## src/rtl/mux_2x1_stream_pkg.sv

```systemverilog
// mux_2x1_stream_pkg: shared defaults and channel ids for the 2:1 stream merger
package mux_2x1_stream_pkg;
  localparam int DATA_W_DEF = 8;
  localparam int CNT_W_DEF = 16;
  localparam logic CH0 = 1'b0;
  localparam logic CH1 = 1'b1;
endpackage

```

## src/rtl/mux_2x1_stream_rr_arb_2.sv

```systemverilog
// rr_arb_2: two-requester round-robin arbiter, one-hot grant, last winner remembered
module rr_arb_2
  import mux_2x1_stream_pkg::*;
(
  input  logic       clk,
  input  logic       rst_n,
  input  logic [1:0] req,
  input  logic       en,
  output logic [1:0] gnt
);
  logic last_grant;
  // contested requests go to whichever channel did not win last time
  always_comb begin
    gnt = 2'b00;
    gnt = req == 2'b01 ? 2'b01 :
          req == 2'b10 ? 2'b10 :
          req == 2'b11 ? (last_grant == CH1 ? 2'b01 : 2'b10) : 2'b00;
  end
  // remember the winner of every granted cycle, contested or not
  always_ff @(posedge clk or negedge rst_n)
    if (!rst_n) last_grant <= CH1;
    else if (en & |req) last_grant <= gnt[1];
endmodule

```

## src/rtl/mux_2x1_stream.sv

```systemverilog
// mux_2x1_stream: round-robin 2:1 stream merger with registered, source-tagged output; MUX_2X1_STREAM_STATS_EN adds per-input grant counters
module mux_2x1_stream
  import mux_2x1_stream_pkg::*;
#(
  parameter int DATA_W = DATA_W_DEF,
  parameter int CNT_W = CNT_W_DEF
) (
  input  logic              clk,
  input  logic              rst_n,
  input  logic              in0_valid,
  input  logic [DATA_W-1:0] in0_data,
  output logic              in0_ready,
  input  logic              in1_valid,
  input  logic [DATA_W-1:0] in1_data,
  output logic              in1_ready,
  output logic              out_valid,
  output logic [DATA_W-1:0] out_data,
  output logic              out_sel,
  input  logic              out_ready
`ifdef MUX_2X1_STREAM_STATS_EN
  ,
  output logic [CNT_W-1:0]  cnt0,
  output logic [CNT_W-1:0]  cnt1
`endif
);
  logic       load_en;
  logic [1:0] gnt;
  logic       xfer;
  assign load_en = ~out_valid | out_ready;
  rr_arb_2 u_arb (
    .clk(clk),
    .rst_n(rst_n),
    .req({in1_valid, in0_valid}),
    .en(load_en),
    .gnt(gnt)
  );
  // readies are masked by rst_n so nothing is accepted while reset is held
  assign in0_ready = rst_n & load_en & gnt[0];
  assign in1_ready = rst_n & load_en & gnt[1];
  assign xfer = in0_ready | in1_ready;
  // output slot: load granted word, otherwise drain when the sink takes it
  always_ff @(posedge clk or negedge rst_n)
    if (!rst_n) begin
      out_valid <= 1'b0;
      out_data <= '0;
      out_sel <= CH0;
    end else if (xfer) begin
      out_valid <= 1'b1;
      out_data <= gnt[1] ? in1_data : in0_data;
      out_sel <= gnt[1] ? CH1 : CH0;
    end else if (out_ready) out_valid <= 1'b0;
`ifdef MUX_2X1_STREAM_STATS_EN
  // saturating accept counters, cleared only by reset
  always_ff @(posedge clk or negedge rst_n)
    if (!rst_n) begin
      cnt0 <= '0;
      cnt1 <= '0;
    end else begin
      if (in0_valid & in0_ready & ~&cnt0) cnt0 <= cnt0 + CNT_W'(1);
      if (in1_valid & in1_ready & ~&cnt1) cnt1 <= cnt1 + CNT_W'(1);
    end
`endif
endmodule

```

## config.mk

```make
export PLATFORM = asap7
export DESIGN_NAME = mux_2x1_stream
export DESIGN_NICKNAME = d
export VERILOG_FILES = /design/src/rtl/mux_2x1_stream_pkg.sv /design/src/rtl/mux_2x1_stream_rr_arb_2.sv /design/src/rtl/mux_2x1_stream.sv
export SDC_FILE = /design/constraint.sdc
export NUM_CORES = 1
export LEC_CHECK = 0
export ABC_AREA = 1
export BUFFER_PORTS_ARGS = -buffer_cell BUFx2_ASAP7_75t_R
export CAP_MARGIN = 20
export CORE_MARGIN = 1
export CORE_UTILIZATION = 46
export CORNER = WC
export CTS_BUF_LIST = BUFx8_ASAP7_75t_R
export CTS_CLUSTER_DIAMETER = 30
export DETAILED_ROUTE_END_ITERATION = 6
export PLACE_DENSITY = 0.83
export REMOVE_ABC_BUFFERS = 1
export SLEW_MARGIN = 40
export SYNTH_ARGS = -nofsm -noshare
export SYNTH_HDL_FRONTEND = slang
export SYNTH_SLANG_ARGS = --single-unit
```

## constraint.sdc

```tcl
# times in ps, capacitances in fF
create_clock -name clk -period 310 [get_ports clk]
set_input_delay 15.5 -clock clk [delete_from_list [all_inputs] [get_ports clk]]
set_output_delay 15.5 -clock clk [all_outputs]
set_load 5 [all_outputs]
```

Word level (Yosys, flattened, before mapping). Cells that the tools add are included.

Bits of input ports: 21. Output and inout port bits: 12. Word-level logic and storage cells: 24. Bits in registers: 11.

Multiplexer cells: 8. Reduce and logical (&&, ||, !) cells: 2. Bitwise logic cells: 7. Eq/ne operators: 3.

Operator list (count): $mux W2 (4); $mux W8 (1); $and A1 B1 Y1 (4); $eq A2 B2 Y1 const B (2); $mux W1 (3); $eq A2 B1 Y1 const B (1); $or A1 B1 Y1 (2); $reduce_bool A2 Y1 (1); $reduce_or A2 Y1 (1); $not A1 Y1 (1).

Logic depth before layout (Yosys ltp). Gate-level depths: netlist (run 1).

Depth in word-level cells: 7. Gate-level depth with buffers: 5. Depth with buffers taken out: 5.

By module. A second synthesis (run 1) with hierarchy kept.

Cells, all modules: 95. Area total of the unflattened synthesis: 11.095 um2.

By module, submodules not included: mux_2x1_stream (area an instance 9.871 um2, sequential area each 3.791 um2, instances 1, cells an instance 85); rr_arb_2 (area an instance 1.225 um2, sequential area each 0.379 um2, instances 1, cells an instance 10).

Least setup slack after synthesis (run 1). No wires, ideal clock.

Path type: flip-flop to output port. From: reg out_valid. To: out in0_ready. Stages on the path, launching flop included: 5. Path slack: -21.1 ps. Path buffers: 1. Data required time: 294.5 ps. Arrival time: 315.6 ps. Cells stage by stage: DFFASRHQNx1 OAI21x1 NOR2x2 BUFx6f AND2x2.

Cells in the longest elaborated chain, start to end: 4.

RTL lines: from (decl) (line mux_2x1_stream.sv:16) `output logic out_valid,`; from (signal assigned) (line mux_2x1_stream.sv:44) `out_valid <= 1'b0;`; from (signal assigned) (line mux_2x1_stream.sv:48) `out_valid <= 1'b1;`; from (signal assigned) (line mux_2x1_stream.sv:51) `end else if (out_ready) out_valid <= 1'b0;`; $not A1 Y1 (line mux_2x1_stream.sv:29) `assign load_en = ~out_valid | out_ready;`; $or A1 B1 Y1 (line mux_2x1_stream.sv:29); $and A1 B1 Y1 (2 in a row) (line mux_2x1_stream.sv:38) `assign in0_ready = rst_n & load_en & gnt[0];`; to (decl) (line mux_2x1_stream.sv:12) `output logic in0_ready,`.

Every way passes these cells.

Worst setup path after layout (run 1).
From: reg u_arb.last_grant. To: out in1_ready.

Cells in the longest elaborated chain, start to end: 5.

RTL lines: from (decl) (line mux_2x1_stream_rr_arb_2.sv:11) `logic last_grant;`; from (signal assigned) (line mux_2x1_stream_rr_arb_2.sv:22) `else if (en & |req) last_grant <= gnt[1];`; $mux W2 (2 in a row) (line mux_2x1_stream_rr_arb_2.sv:17) `req == 2'b11 ? (last_grant == CH1 ? 2'b01 : 2'b10) : 2'b00;`; $mux W2 (line mux_2x1_stream_rr_arb_2.sv:16) `req == 2'b10 ? 2'b10 :`; $mux W2 (line mux_2x1_stream_rr_arb_2.sv:15) `gnt = req == 2'b01 ? 2'b01 :`; $and A1 B1 Y1 (line mux_2x1_stream.sv:39) `assign in1_ready = rst_n & load_en & gnt[1];`; to (decl) (line mux_2x1_stream.sv:15) `output logic in1_ready,`.

Every way passes these cells.

==> results of run 1 <==
worst reg2reg max path, stage delays in order, from the launching register on:
cell and delay [ps]:
DFFASRHQNx1 102, OAI21x1 44, BUFx2 41, BUFx4f 41, NOR2x1 27, OAI21x1 22
cell families (layout without fill, tap and decap cells):
family,after synthesis,in the layout,synth area share
simple gates,31,31,0.266
compound gates,20,20,0.222
other cells,1,11,0.00412
flops,11,11,0.392
buf+inv,23,81,0.115
final timing paths:
kind,endpoint,slack [ps],from
min reg2reg,out_sel$_DFFE_PN0P_,85,out_sel$_DFFE_PN0P_
max,in1_ready,-13,u_arb.last_grant$_DFFE_PN1P_
min,u_arb.last_grant$_DFFE_PN1P_,6,out_ready
max reg2reg,out_data[5]$_DFFE_PN0P_,1,u_arb.last_grant$_DFFE_PN1P_
min in group asynchronous,out_data[6]$_DFFE_PN0P_,12,rst_n
max in group asynchronous,u_arb.last_grant$_DFFE_PN1P_,246,rst_n
sequential cells by signal (all words and copies together), names as in the netlist:
name,cells
out_valid,1
out_sel,1
u_arb.last_grant,1
out_data,8
metrics by stage:
stage          std cells  instance area, um2  TNS, ps
3_3_place_gp         167                14.6        0
4_1_cts              183                16.2    -12.5
2_1_floorplan         94                10.8     -415
5_1_grt              188                16.8    -60.0
6_report             188                16.8    -21.9
3_5_place_dp         167                14.6        0
cell usage after synthesis:
cell         count
AND2x2           1
INVx2            1
NOR2x1          10
OAI22x1          1
NOR2x2           2
OR2x2            1
INVx1           20
BUFx6f           2
DFFASRHQNx1     11
OAI21x1         19
NAND2x1         17
TIEHIx1          1
per-layer routing:
metal / global-route usage / routed length (um)
M2: 0.121 / 66
M3: 0.143 / 123
M4: 0.0257 / 27
M5: 0.0488 / 22
M6: 0 / 0
M7: 0 / 0
power by group:
group | internal (mW) | leakage, nW | switching [mW]
clock network | 0.0261 | 10.3 | 0.0119
registers | 0.0361 | 26.1 | 0.00259
logic | 0.0215 | 126 | 0.0352
total | 0.0836 | 162 | 0.0497
repair_timing:
action / 4_1_cts / 5_1_grt
endpoints found under the setup margin: 2 / 2
endpoints found under the hold margin: 19 / 0
gates resized for setup: 4 / 8
hold buffers: 9 / 0
pin swaps: 4 / 5
setup buffers: 3 / 5
layout make-up:
cell class / instances / share of cell area
tie: 11 / 0.0287
timing repair buffer: 56 / 0.257
sequential: 11 / 0.249
tap: 34 / 0.0591
clock inverter: 1 / 0.00261
clock buffer: 3 / 0.0313
multi-input combinational: 51 / 0.317
inverter: 21 / 0.0565
==> tab_implementation.tex, run 1 <==
\begin{tabular}{lr}
\hline
Metric & Value \\
\hline
\multicolumn{2}{l}{\textbf{Detailed routing}} \\
\quad Detail Route Antenna Nets & 0 \\
\quad 1st-iter DRT viols & 7 \\
\quad Drt drc & 0 \\
\quad Post-Route WL & 240 um \\
\quad Detailed-route via count & 932 \\
\quad First-pass iteration count of the detailed router & 2 \\
\quad Routed vias/inst & 4.96 \\
\quad Routed wire length per instance & 1.28 um \\
\multicolumn{2}{l}{\textbf{Synthesis}} \\
\quad Distinct cell type count of the synthesized netlist & 12 \\
\quad Post-Syn Instances & 86 \\
\quad Share of the synthesized area in the top cell type & 0.392 \\
\quad Post-synth top area cell & DFFASRHQNx1 \\
\quad Sequential area share after synthesis & 0.392 \\
\quad Synth warnings & 1 \\
\quad Top post-synthesis cells by area & DFFASRHQNx1, OAI21x1, NAND2x1 \\
\quad Per-instance average area after synthesis & 0.124 um2 \\
\quad Total of flip-flops plus latches after synthesis & 11 \\
\quad Post-synth design cell area & 10.6 um2 \\
\multicolumn{2}{l}{\textbf{Setup path}} \\
\quad Critical path buffer and inverter count & 3 \\
\quad Family with the most delay on the worst path & flip-flops \\
\quad Critical path's slowest cell & DFFASRHQNx1 \\
\quad Start-to-end type of the worst setup path & reg -> out \\
\quad Crit. End Element & output pin \\
\quad CP Cell Sequence & OAI21x1 > INVx1 > NAND2x2 > INVx2 > BUFx6f \\
\quad Arrival time of the worst setup path & 308 ps \\
\quad Crit path depth & 5 \\
\quad Critical Path Fanout Max & 4 \\
\quad CP max stage delay & 102 ps \\
\quad Critical Path Source Type & register \\
\quad Length in cells of the worst reg-to-reg path & 5 \\
\quad WP data required & 295 ps \\
\multicolumn{2}{l}{\textbf{Final layout}} \\
\quad Antenna cell count & 0 \\
\quad Leading cell type in the layout, fill and taps excluded & BUFx2 \\
\quad Multi-input gate area in the final layout & 5.31 um2 \\
\quad Flip-flop and latch area & 4.17 um2 \\
\quad Number of nets at the end of the flow & 176 \\
\quad Area growth syn-to-layout & 57.7\% \\
\quad Top library cells by usage in the layout, fill and taps aside & BUFx2, INVx1, OAI21x1 \\
\quad Finished Core Util & 0.769 \\
\quad \# fillers & 116 \\
\quad Ratio of cells with drive above 1 in the final layout & 0.429 \\
\multicolumn{2}{l}{\textbf{Timing}} \\
\quad Min Hold Slack & 5.71 ps \\
\quad Clock Skews & 1.64 ps \\
\quad Final critical-path share of the clock period & 1.04 \\
\quad Maximum clock rate & 3100 MHz \\
\quad Actual transition at the worst max-transition pin & 79.9 ps \\
\quad Final setup vio count & 2 \\
\quad Total count of max-transition violations in the final report & 0 \\
\quad Worst relative slew slack & 0.750 \\
\quad Unrepaired setup endpoints after global routing & yes \\
\quad Setup slack of the critical path after layout & -13.0 ps \\
\quad Crit path time final & 323 ps \\
\quad Hold Violations, Final & 0 \\
\multicolumn{2}{l}{\textbf{Min path}} \\
\quad Path type of the worst min-delay path & in -> reg \\
\quad Worst hold path depth & 3 \\
\multicolumn{2}{l}{\textbf{Floorplan}} \\
\quad Die boundary width & 6.81 um \\
\quad Site row count & 17 \\
\quad Top Ports & 33 \\
\quad Starting density of the core & 0.487 \\
\quad Die span in y & 6.81 um \\
\quad Placeable core region & 21.8 um2 \\
\quad Total Die Area & 46.3 um2 \\
\multicolumn{2}{l}{\textbf{Power and ir drop}} \\
\quad Total chip power & 0.133 mW \\
\quad Peak supply drop & 3730 uV \\
\quad Ratio of total power to cell area & 7960 nW/um2 \\
\quad Static Leakage & 162 nW \\
\multicolumn{2}{l}{\textbf{Placed design}} \\
\quad Worst Setup Slack post-DPL & 21.7 ps \\
\quad Detailed placer's ending HPWL & 180 um \\
\quad Routability congestion estimate from global placement & 0.457 \\
\quad Port Buffer Count & 32 \\
\multicolumn{2}{l}{\textbf{CTS}} \\
\quad CTS clock-pin slew for the worst setup and hold paths & 17 ps \\
\quad Root Buffer Master & BUFx8 \\
\quad CTS tree & done \\
\quad CTS H-tree depth & 1 \\
\quad Number of clock buffers inserted by TritonCTS & 3 \\
\quad Later-pin clock latency in the skew report & 60 ps \\
\quad Clock Tree Buf Depth & 2 \\
\quad Num Clock Sinks & 11 \\
\multicolumn{2}{l}{\textbf{Global route}} \\
\quad Total global routing track utilization & 0.0690 \\
\quad Global-route wire length before repair & 379 um \\
\quad Remaining global-route overflow & 0 \\
\quad Maximum number of pins on one net before global-route repair & 12 \\
\quad Vias in the first global route & 962 \\
\multicolumn{2}{l}{\textbf{Outcome}} \\
\quad Outcome & finished with violations \\
\quad Violated checks & setup timing \\
\multicolumn{2}{l}{\textbf{Job}} \\
\quad Max-cap violations & 0 \\
\hline
\end{tabular}
Power figures use the tool's default switching activity.
==> inputs of run 2 (changes only) <==
--- a/config.mk
+++ b/config.mk
@@ -19,4 +19,6 @@
 export SLEW_MARGIN = 40
 export SYNTH_ARGS = -nofsm -noshare
 export SYNTH_HDL_FRONTEND = slang
+export SYNTH_HIERARCHICAL = 1
+export SYNTH_MINIMUM_KEEP_SIZE = 0
 export SYNTH_SLANG_ARGS = --single-unit
==> run 2 against run 1 <==
  * Routed wire length fell by 11%
  * Sequential share of layout area rose by 0.22 points
  * Non-clock buffer count is 8 lower
  * Count of clock-buffer cells in the layout stayed put
  * Die area increased by 3.1%
  * Highest routed layer unchanged
  * The flow still finishes with violations (setup timing)
  * Synthesized area increased by 4.4%
  * Register-to-register slack got worse by 30 ps
  * Sequential cell count is the same
  * Synthesized cell count rose by 10%
==> tab_implementation.tex, run 2 <==
\begin{tabular}{lr}
\hline
Metric & Value \\
\hline
\multicolumn{2}{l}{\textbf{Outcome}} \\
\quad Outcome & finished with violations \\
\quad Violated checks & setup timing \\
\multicolumn{2}{l}{\textbf{Final layout}} \\
\quad Max reg flops & 8 \\
\quad \# fillers & 130 \\
\quad Leading cell type in the layout, fill and taps excluded & BUFx2 \\
\quad Antenna cell count & 0 \\
\quad Multi-input gate area in the final layout & 5.42 um2 \\
\quad Flip-flop and latch area & 4.17 um2 \\
\quad Finished Core Util & 0.745 \\
\quad Top library cells by usage in the layout, fill and taps aside & BUFx2, NAND2x1, INVx1 \\
\quad Largest register by flop count & out\_data \\
\quad Ratio of cells with drive above 1 in the final layout & 0.396 \\
\quad Area growth syn-to-layout & 49.8\% \\
\quad Number of nets at the end of the flow & 176 \\
\multicolumn{2}{l}{\textbf{CTS}} \\
\quad Root Buffer Master & BUFx8 \\
\quad Num Clock Sinks & 11 \\
\quad CTS tree & done \\
\quad CTS clock-pin slew for the worst setup and hold paths & 17 ps \\
\quad Clock Tree Buf Depth & 2 \\
\quad Later-pin clock latency in the skew report & 60 ps \\
\quad Number of clock buffers inserted by TritonCTS & 3 \\
\quad CTS H-tree depth & 1 \\
\multicolumn{2}{l}{\textbf{Setup path}} \\
\quad Critical path's slowest cell & DFFASRHQNx1 \\
\quad Crit. End Element & register \\
\quad CP Cell Sequence & BUFx3 > OA21x2 > BUFx3 > INVx2 > AOI21x1 > BUFx6f > NAND2x1 > NAND2x1 \\
\quad Critical path buffer and inverter count & 4 \\
\quad Family with the most delay on the worst path & buffers and inverters \\
\quad CP max stage delay & 88 ps \\
\quad Start-to-end type of the worst setup path & reg -> reg \\
\quad Critical Path Source Type & register \\
\quad WP data required & 341 ps \\
\quad Critical Path Fanout Max & 8 \\
\quad Arrival time of the worst setup path & 370 ps \\
\multicolumn{2}{l}{\textbf{Synthesis}} \\
\quad Post-synth design cell area & 11.1 um2 \\
\quad Most frequent cells after synthesis & NAND2x1, INVx1, DFFASRHQNx1, OAI21x1 \\
\quad Per-instance average area after synthesis & 0.117 um2 \\
\quad Share of the synthesized area in the top cell type & 0.376 \\
\quad Flip-flop cell with the highest count after synthesis & DFFASRHQNx1 \\
\quad Total of flip-flops plus latches after synthesis & 11 \\
\quad Distinct cell type count of the synthesized netlist & 13 \\
\quad Sequential area share after synthesis & 0.376 \\
\quad Most used standard cell by instance count after synthesis & NAND2x1 \\
\quad Post-Syn Instances & 95 \\
\quad Top post-synthesis cells by area & DFFASRHQNx1, NAND2x1, OAI21x1 \\
\quad Post-synth top area cell & DFFASRHQNx1 \\
\quad Synth warnings & 33 \\
\quad Fraction of synthesis flops using an asynchronous set or reset pin & 1.00 \\
\multicolumn{2}{l}{\textbf{Floorplan}} \\
\quad Placeable core region & 22.3 um2 \\
\quad Top Ports & 33 \\
\quad Total Die Area & 47.8 um2 \\
\quad Starting density of the core & 0.497 \\
\quad Die span in y & 6.91 um \\
\quad Site row count & 17 \\
\quad Die boundary width & 6.91 um \\
\multicolumn{2}{l}{\textbf{Timing}} \\
\quad Unrepaired setup endpoints after global routing & yes \\
\quad Maximum clock rate & 2950 MHz \\
\quad Final setup vio count & 11 \\
\quad Hold Violations, Final & 0 \\
\quad Final critical-path share of the clock period & 1.09 \\
\quad Crit path time final & 339 ps \\
\quad Clock Skews & 0.976 ps \\
\quad Actual transition at the worst max-transition pin & 76.1 ps \\
\quad Worst relative slew slack & 0.762 \\
\quad Total count of max-transition violations in the final report & 0 \\
\quad Setup slack of the critical path after layout & -28.8 ps \\
\quad Sum of negative setup slack & -271 ps \\
\multicolumn{2}{l}{\textbf{Placed design}} \\
\quad Worst Setup Slack post-DPL & 1.14 ps \\
\quad Port Buffer Count & 32 \\
\quad Detailed placer's ending HPWL & 169 um \\
\quad Routability congestion estimate from global placement & 0.459 \\
\multicolumn{2}{l}{\textbf{Detailed routing}} \\
\quad M4 layer wire length in the routed design & 15 um \\
\quad 1st-iter DRT viols & 4 \\
\quad Wire length the detailed router placed on M2 & 74 um \\
\quad Detail Route Antenna Nets & 0 \\
\quad Post-Route WL & 214 um \\
\quad First-pass iteration count of the detailed router & 2 \\
\quad Drt drc & 0 \\
\quad Routed wire length per instance & 1.14 um \\
\quad Detailed-route via count & 907 \\
\quad DR WL M3 & 101 um \\
\quad Routed vias/inst & 4.82 \\
\multicolumn{2}{l}{\textbf{Global route}} \\
\quad Maximum number of pins on one net before global-route repair & 17 \\
\quad Total global routing track utilization & 0.0627 \\
\quad Vias in the first global route & 958 \\
\quad Most congested layer reported by global routing & M3 \\
\quad Global routing M2 resource utilization & 0.112 \\
\quad M3 track demand over resource in global routing & 0.123 \\
\quad Remaining global-route overflow & 0 \\
\quad Global-route wire length before repair & 377 um \\
\quad GR Layer Usage M4 & 0.0214 \\
\multicolumn{2}{l}{\textbf{Min path}} \\
\quad Path type of the worst min-delay path & in -> reg \\
\multicolumn{2}{l}{\textbf{Power and ir drop}} \\
\quad Peak supply drop & 4430 uV \\
\quad Total chip power & 0.163 mW \\
\quad Static Leakage & 156 nW \\
\quad Ratio of total power to cell area & 9820 nW/um2 \\
\multicolumn{2}{l}{\textbf{Job}} \\
\quad Max-cap violations & 0 \\
\hline
\end{tabular}
-- run 2: cell count changes after synthesis, sizes merged --
cell / previous run / this run
NOR2: 12 / 2
OAI22: 1 / 0
NOR3: 0 / 1
TIEHI: 1 / 2
AOI21: 0 / 4
OA21: 0 / 1
AND2: 1 / 0
OR2: 1 / 0
OAI21: 19 / 11
NAND2: 17 / 35
INV: 21 / 26
-- run 2: cell type report --
type,instances,area share
multi-input cells,54,0.326
repair buffers,48,0.225
well taps,34,0.0596
clock buffers,3,0.0316
clock inverters,1,0.00351
inverters,26,0.0746
flip-flops and latches,11,0.251
tie cells,11,0.0289
-- run 2: timing repair --
item                                   in CTS  in global routing
hold buffers                                1                  1
setup buffers                               5                  1
pin swaps                                   1                  3
gates resized for setup                     5                  1
endpoints found under the hold margin      10                  1
setup endpoints to repair                  10                 10
-- run 2: routing by layer --
metal	up-vias	share of wire
M4	22	0.070
M1	378	-
M6	0	0
M3	57	0.47
M2	450	0.35
M5	0	0.098
M7	-	0
-- run 2: power breakdown --
part | total (mW) | leakage (nW) | internal (mW) | switching [mW]
Combinational | 0.0789 | 120 | 0.0300 | 0.0487
Clock | 0.0389 | 10.6 | 0.0263 | 0.0126
Sequential | 0.0455 | 25.7 | 0.0418 | 0.00371
-- run 2: path summary, 6_finish.rpt --
check                                              from                            to  slack, ps  depth (start not counted)
setup / recovery           u_arb/last_grant$_DFFE_PN1P_       out_data[5]$_DFFE_PN0P_        -29                          8
hold / removal                                in0_valid  u_arb/last_grant$_DFFE_PN1P_          2                          4
setup reg to reg           u_arb/last_grant$_DFFE_PN1P_       out_data[5]$_DFFE_PN0P_        -29                          8
hold reg to reg                     out_sel$_DFFE_PN0P_           out_sel$_DFFE_PN0P_         83                          1
max in group asynchronous                         rst_n  u_arb/last_grant$_DFFE_PN1P_        243                          3
min in group asynchronous                         rst_n       out_data[6]$_DFFE_PN0P_         16                          3
-- run 2: metrics by stage --
stage                     hold WS, ps  std cells  area [um2]
after floorplan                 -27.3        102        11.2
final                            1.51        188        16.6
after global routing             3.49        188        16.6
after detailed placement         60.0        176        15.3
after global placement           58.9        176        15.3
after CTS                      0.0355        186        16.4
-- run 2: cell families after synthesis --
family / count (synthesis) / share of synthesized area
simple gates: 38 / 0.311
compound gates: 16 / 0.167
flops: 11 / 0.376
other cells: 2 / 0.00788
buf+inv: 28 / 0.138
-- run 2: worst register-to-register path, stage delays in order (launching register included) --
cell	delay (ps)
DFFASRHQNx1	88
BUFx3	34
OA21x2	45
BUFx3	35
INVx2	10
AOI21x1	21
BUFx6f	39
NAND2x1	19
NAND2x1	19
==> inputs of run 3 (changes only) <==
--- a/config.mk
+++ b/config.mk
@@ -9,13 +9,14 @@
 export BUFFER_PORTS_ARGS = -buffer_cell BUFx2_ASAP7_75t_R
 export CAP_MARGIN = 20
 export CORE_MARGIN = 1
-export CORE_UTILIZATION = 46
+export CORE_UTILIZATION = 55
 export CORNER = WC
 export CTS_BUF_LIST = BUFx8_ASAP7_75t_R
 export CTS_CLUSTER_DIAMETER = 30
 export DETAILED_ROUTE_END_ITERATION = 6
-export PLACE_DENSITY = 0.83
+export PLACE_DENSITY = 0.92
 export REMOVE_ABC_BUFFERS = 1
+export SETUP_SLACK_MARGIN = 20.0
 export SLEW_MARGIN = 40
 export SYNTH_ARGS = -nofsm -noshare
 export SYNTH_HDL_FRONTEND = slang
==> constraint.sdc (replaced) <==
# times in ps, capacitances in fF
create_clock -name clk -period 410 [get_ports clk]
set_input_delay 20.5 -clock clk [delete_from_list [all_inputs] [get_ports clk]]
set_output_delay 20.5 -clock clk [all_outputs]
set_load 5 [all_outputs]
==> run 3 against run 2 <==
  * Worst setup slack gained 89 ps
  * Worst hold slack better by 3.8 ps
  * The run now ends clean
  * First-iteration DRC count fell by 75%
  * Sequential cell count did not move
  * Combinational power decreased by 31%
  * Critical path depth fell by 4
  * Count of clock-buffer cells in the layout unchanged
  * Clock power is 27% lower
  * Largest cell class unchanged
  * Sequential power is 24% lower
  * Critical path type is now reg -> out
  * Cell count decreased by 6.4%
  * Register-to-register slack improved by 92 ps
  * Cell area shrank 6.5%
==> tab_implementation.tex, run 3 (same netlist as run 2, synthesis figures left out) <==
\begin{tabular}{lr}
\hline
Metric & Value \\
\hline
\multicolumn{2}{l}{\textbf{Floorplan}} \\
\quad Starting density of the core & 0.580 \\
\quad Placeable core region & 19.1 um2 \\
\quad Top Ports & 33 \\
\quad Die span in y & 6.49 um \\
\quad Site row count & 16 \\
\quad Total Die Area & 42.1 um2 \\
\quad Die boundary width & 6.49 um \\
\multicolumn{2}{l}{\textbf{Setup path}} \\
\quad Endpoint of the worst-slack reg-to-reg timing path & out\_data[7]\$\_DFFE\_PN0P\_ \\
\quad Crit. End Element & output pin \\
\quad Register-to-register setup slack & 63 ps \\
\quad Setup crit start & u\_arb/last\_grant\$\_DFFE\_PN1P\_ \\
\quad Reg-to-Reg Start & u\_arb/last\_grant\$\_DFFE\_PN1P\_ \\
\quad Capturing element of the worst setup path & in1\_ready \\
\quad Critical Path Source Type & register \\
\quad CP max stage delay & 92 ps \\
\quad Crit path depth & 4 \\
\quad Length in cells of the worst reg-to-reg path & 6 \\
\quad Critical Path Fanout Max & 10 \\
\quad Critical path's slowest cell & DFFASRHQNx1 \\
\quad Arrival time of the worst setup path & 330 ps \\
\quad WP data required & 390 ps \\
\quad CP Cell Sequence & OA21x2 > NAND2x1 > INVx1 > BUFx2 \\
\quad Family with the most delay on the worst path & flip-flops \\
\quad Start-to-end type of the worst setup path & reg -> out \\
\quad Critical path buffer and inverter count & 2 \\
\multicolumn{2}{l}{\textbf{Global route}} \\
\quad Global-route wire length before repair & 351 um \\
\quad M3 track demand over resource in global routing & 0.138 \\
\quad Maximum number of pins on one net before global-route repair & 11 \\
\quad Vias in the first global route & 900 \\
\quad GR Layer Usage M4 & 0.0230 \\
\quad Most congested layer reported by global routing & M3 \\
\quad Remaining global-route overflow & 0 \\
\quad Global routing M2 resource utilization & 0.124 \\
\quad Total global routing track utilization & 0.0666 \\
\multicolumn{2}{l}{\textbf{Timing}} \\
\quad Unrepaired setup endpoints after global routing & no \\
\quad Sum of negative setup slack & 0 ps \\
\quad Clock Skews & 1.52 ps \\
\quad Total count of max-transition violations in the final report & 0 \\
\quad Min Hold Slack & 5.36 ps \\
\quad Worst relative slew slack & 0.516 \\
\quad Final setup vio count & 0 \\
\quad Hold Violations, Final & 0 \\
\quad Actual transition at the worst max-transition pin & 155 ps \\
\quad Maximum clock rate & 2850 MHz \\
\quad Final critical-path share of the clock period & 0.854 \\
\quad Crit path time final & 350 ps \\
\multicolumn{2}{l}{\textbf{Final layout}} \\
\quad Largest register by flop count & out\_data \\
\quad Ratio of cells with drive above 1 in the final layout & 0.333 \\
\quad Antenna cell count & 0 \\
\quad Design Area, Final & 15.5 um2 \\
\quad Flip-flop and latch area & 4.17 um2 \\
\quad Multi-input gate area in the final layout & 5.31 um2 \\
\quad Max reg flops & 8 \\
\quad Area growth syn-to-layout & 40.1\% \\
\quad \# fillers & 97 \\
\quad Top library cells by usage in the layout, fill and taps aside & BUFx2, NAND2x1, INVx1 \\
\quad Final standard cell count with taps included and fillers excluded & 176 \\
\quad Leading cell type in the layout, fill and taps excluded & BUFx2 \\
\quad Number of nets at the end of the flow & 166 \\
\multicolumn{2}{l}{\textbf{Outcome}} \\
\quad Outcome & complete, no violations \\
\multicolumn{2}{l}{\textbf{Placed design}} \\
\quad Cell area after placement & 14.7 um2 \\
\quad Port Buffer Count & 32 \\
\quad Routability congestion estimate from global placement & 0.477 \\
\quad Detailed placer's ending HPWL & 166 um \\
\quad Inst Count DP & 168 \\
\multicolumn{2}{l}{\textbf{Detailed routing}} \\
\quad First-pass iteration count of the detailed router & 2 \\
\quad Routed vias/inst & 4.93 \\
\quad Post-Route WL & 200 um \\
\quad DR WL M3 & 100 um \\
\quad Detailed-route via count & 868 \\
\quad Wire length the detailed router placed on M2 & 65 um \\
\quad Detail Route Antenna Nets & 0 \\
\quad Drt drc & 0 \\
\quad 1st-iter DRT viols & 1 \\
\quad Routed wire length per instance & 1.14 um \\
\quad M4 layer wire length in the routed design & 19 um \\
\multicolumn{2}{l}{\textbf{CTS}} \\
\quad Later-pin clock latency in the skew report & 60 ps \\
\quad Number of clock buffers inserted by TritonCTS & 3 \\
\quad Num Clock Sinks & 11 \\
\quad Root Buffer Master & BUFx8 \\
\quad CTS H-tree depth & 1 \\
\quad Number of resized instances in the post-cts repair step & 0 \\
\quad CTS clock-pin slew for the worst setup and hold paths & 17 ps \\
\quad CTS tree & done \\
\quad Clock Tree Buf Depth & 2 \\
\quad Post-CTS Setup Bufs & 0 \\
\multicolumn{2}{l}{\textbf{Power and ir drop}} \\
\quad Static Leakage & 136 nW \\
\quad Internal Pwr Total & 0.0700 mW \\
\quad Comb pwr share & 0.462 \\
\quad Peak supply drop & 2920 uV \\
\quad Sequential cell fraction of total power & 0.295 \\
\quad Switching power total & 0.0470 mW \\
\quad Clock group share of total power & 0.243 \\
\quad Switching Share & 0.402 \\
\quad Ratio of total power to cell area & 7540 nW/um2 \\
\multicolumn{2}{l}{\textbf{Job}} \\
\quad Max-cap violations & 0 \\
\multicolumn{2}{l}{\textbf{Min path}} \\
\quad Path type of the worst min-delay path & in -> reg \\
\hline
\end{tabular}
run 3: what timing repair did:
| action | in CTS | in global routing |
|---|---|---|
| endpoints found under the setup margin | 0 | 0 |
| hold endpoints to repair | 11 | 0 |
| hold buffers | 4 | 0 |
run 3: layout make-up:
type,count,share of cell area
Tap cell,32,0.0600
Sequential cell,11,0.268
Multi-Input combinational cell,54,0.341
Tie cell,11,0.0310
Timing Repair Buffer,38,0.183
Inverter,26,0.0797
Clock inverter,1,0.00281
Clock buffer,3,0.0338
run 3: power by group through the flow:
stage	clock network (mW)	registers [mW]	logic, mW
after global placement	0	0.0348	0.0533
after global routing	0.0295	0.0348	0.0570
after CTS	0.0288	0.0346	0.0546
final	0.0285	0.0345	0.0541
after detailed placement	0	0.0349	0.0539
after floorplan	0	0.0353	0.0387
run 3: worst min path at each step:
stage	from	endpoint	slack [ps]	cells after the start
2_1_floorplan	rst_n	u_arb/last_grant$_DFFE_PN1P_	-22	0
3_3_place_gp	rst_n	out_data[2]$_DFFE_PN0P_	34	1
3_5_place_dp	rst_n	out_data[7]$_DFFE_PN0P_	35	1
4_1_cts	in1_valid	u_arb/last_grant$_DFFE_PN1P_	6	3
5_1_grt	in1_valid	u_arb/last_grant$_DFFE_PN1P_	7	3
6_report	in1_valid	u_arb/last_grant$_DFFE_PN1P_	5	3
run 3: per-layer routing:
metal  part of all wire  vias up
M1                    -      358
M2                 0.33      442
M3                 0.50       50
M4                0.095       18
M5                0.070        0
M6                    0        0
M7                    0        -
run 3: worst reg2reg max path: stages, from the launching register on:
cell and delay, ps:
DFFASRHQNx1 92, BUFx2 47, AOI21x1 26, INVx1 25, AOI21x1 68, NAND2x1 32
NAND2x1 26
run 3: per-stage QoR:
stage / utilization / power [mW] / setup WS [ps]
final: 0.813 / 0.117 / 59.7
after global routing: 0.813 / 0.121 / 49.0
after CTS: 0.813 / 0.118 / 58.2
after detailed placement: 0.768 / 0.0889 / 61.2
after global placement: 0.768 / 0.0880 / 71.2
after floorplan: - / 0.0740 / 20.9
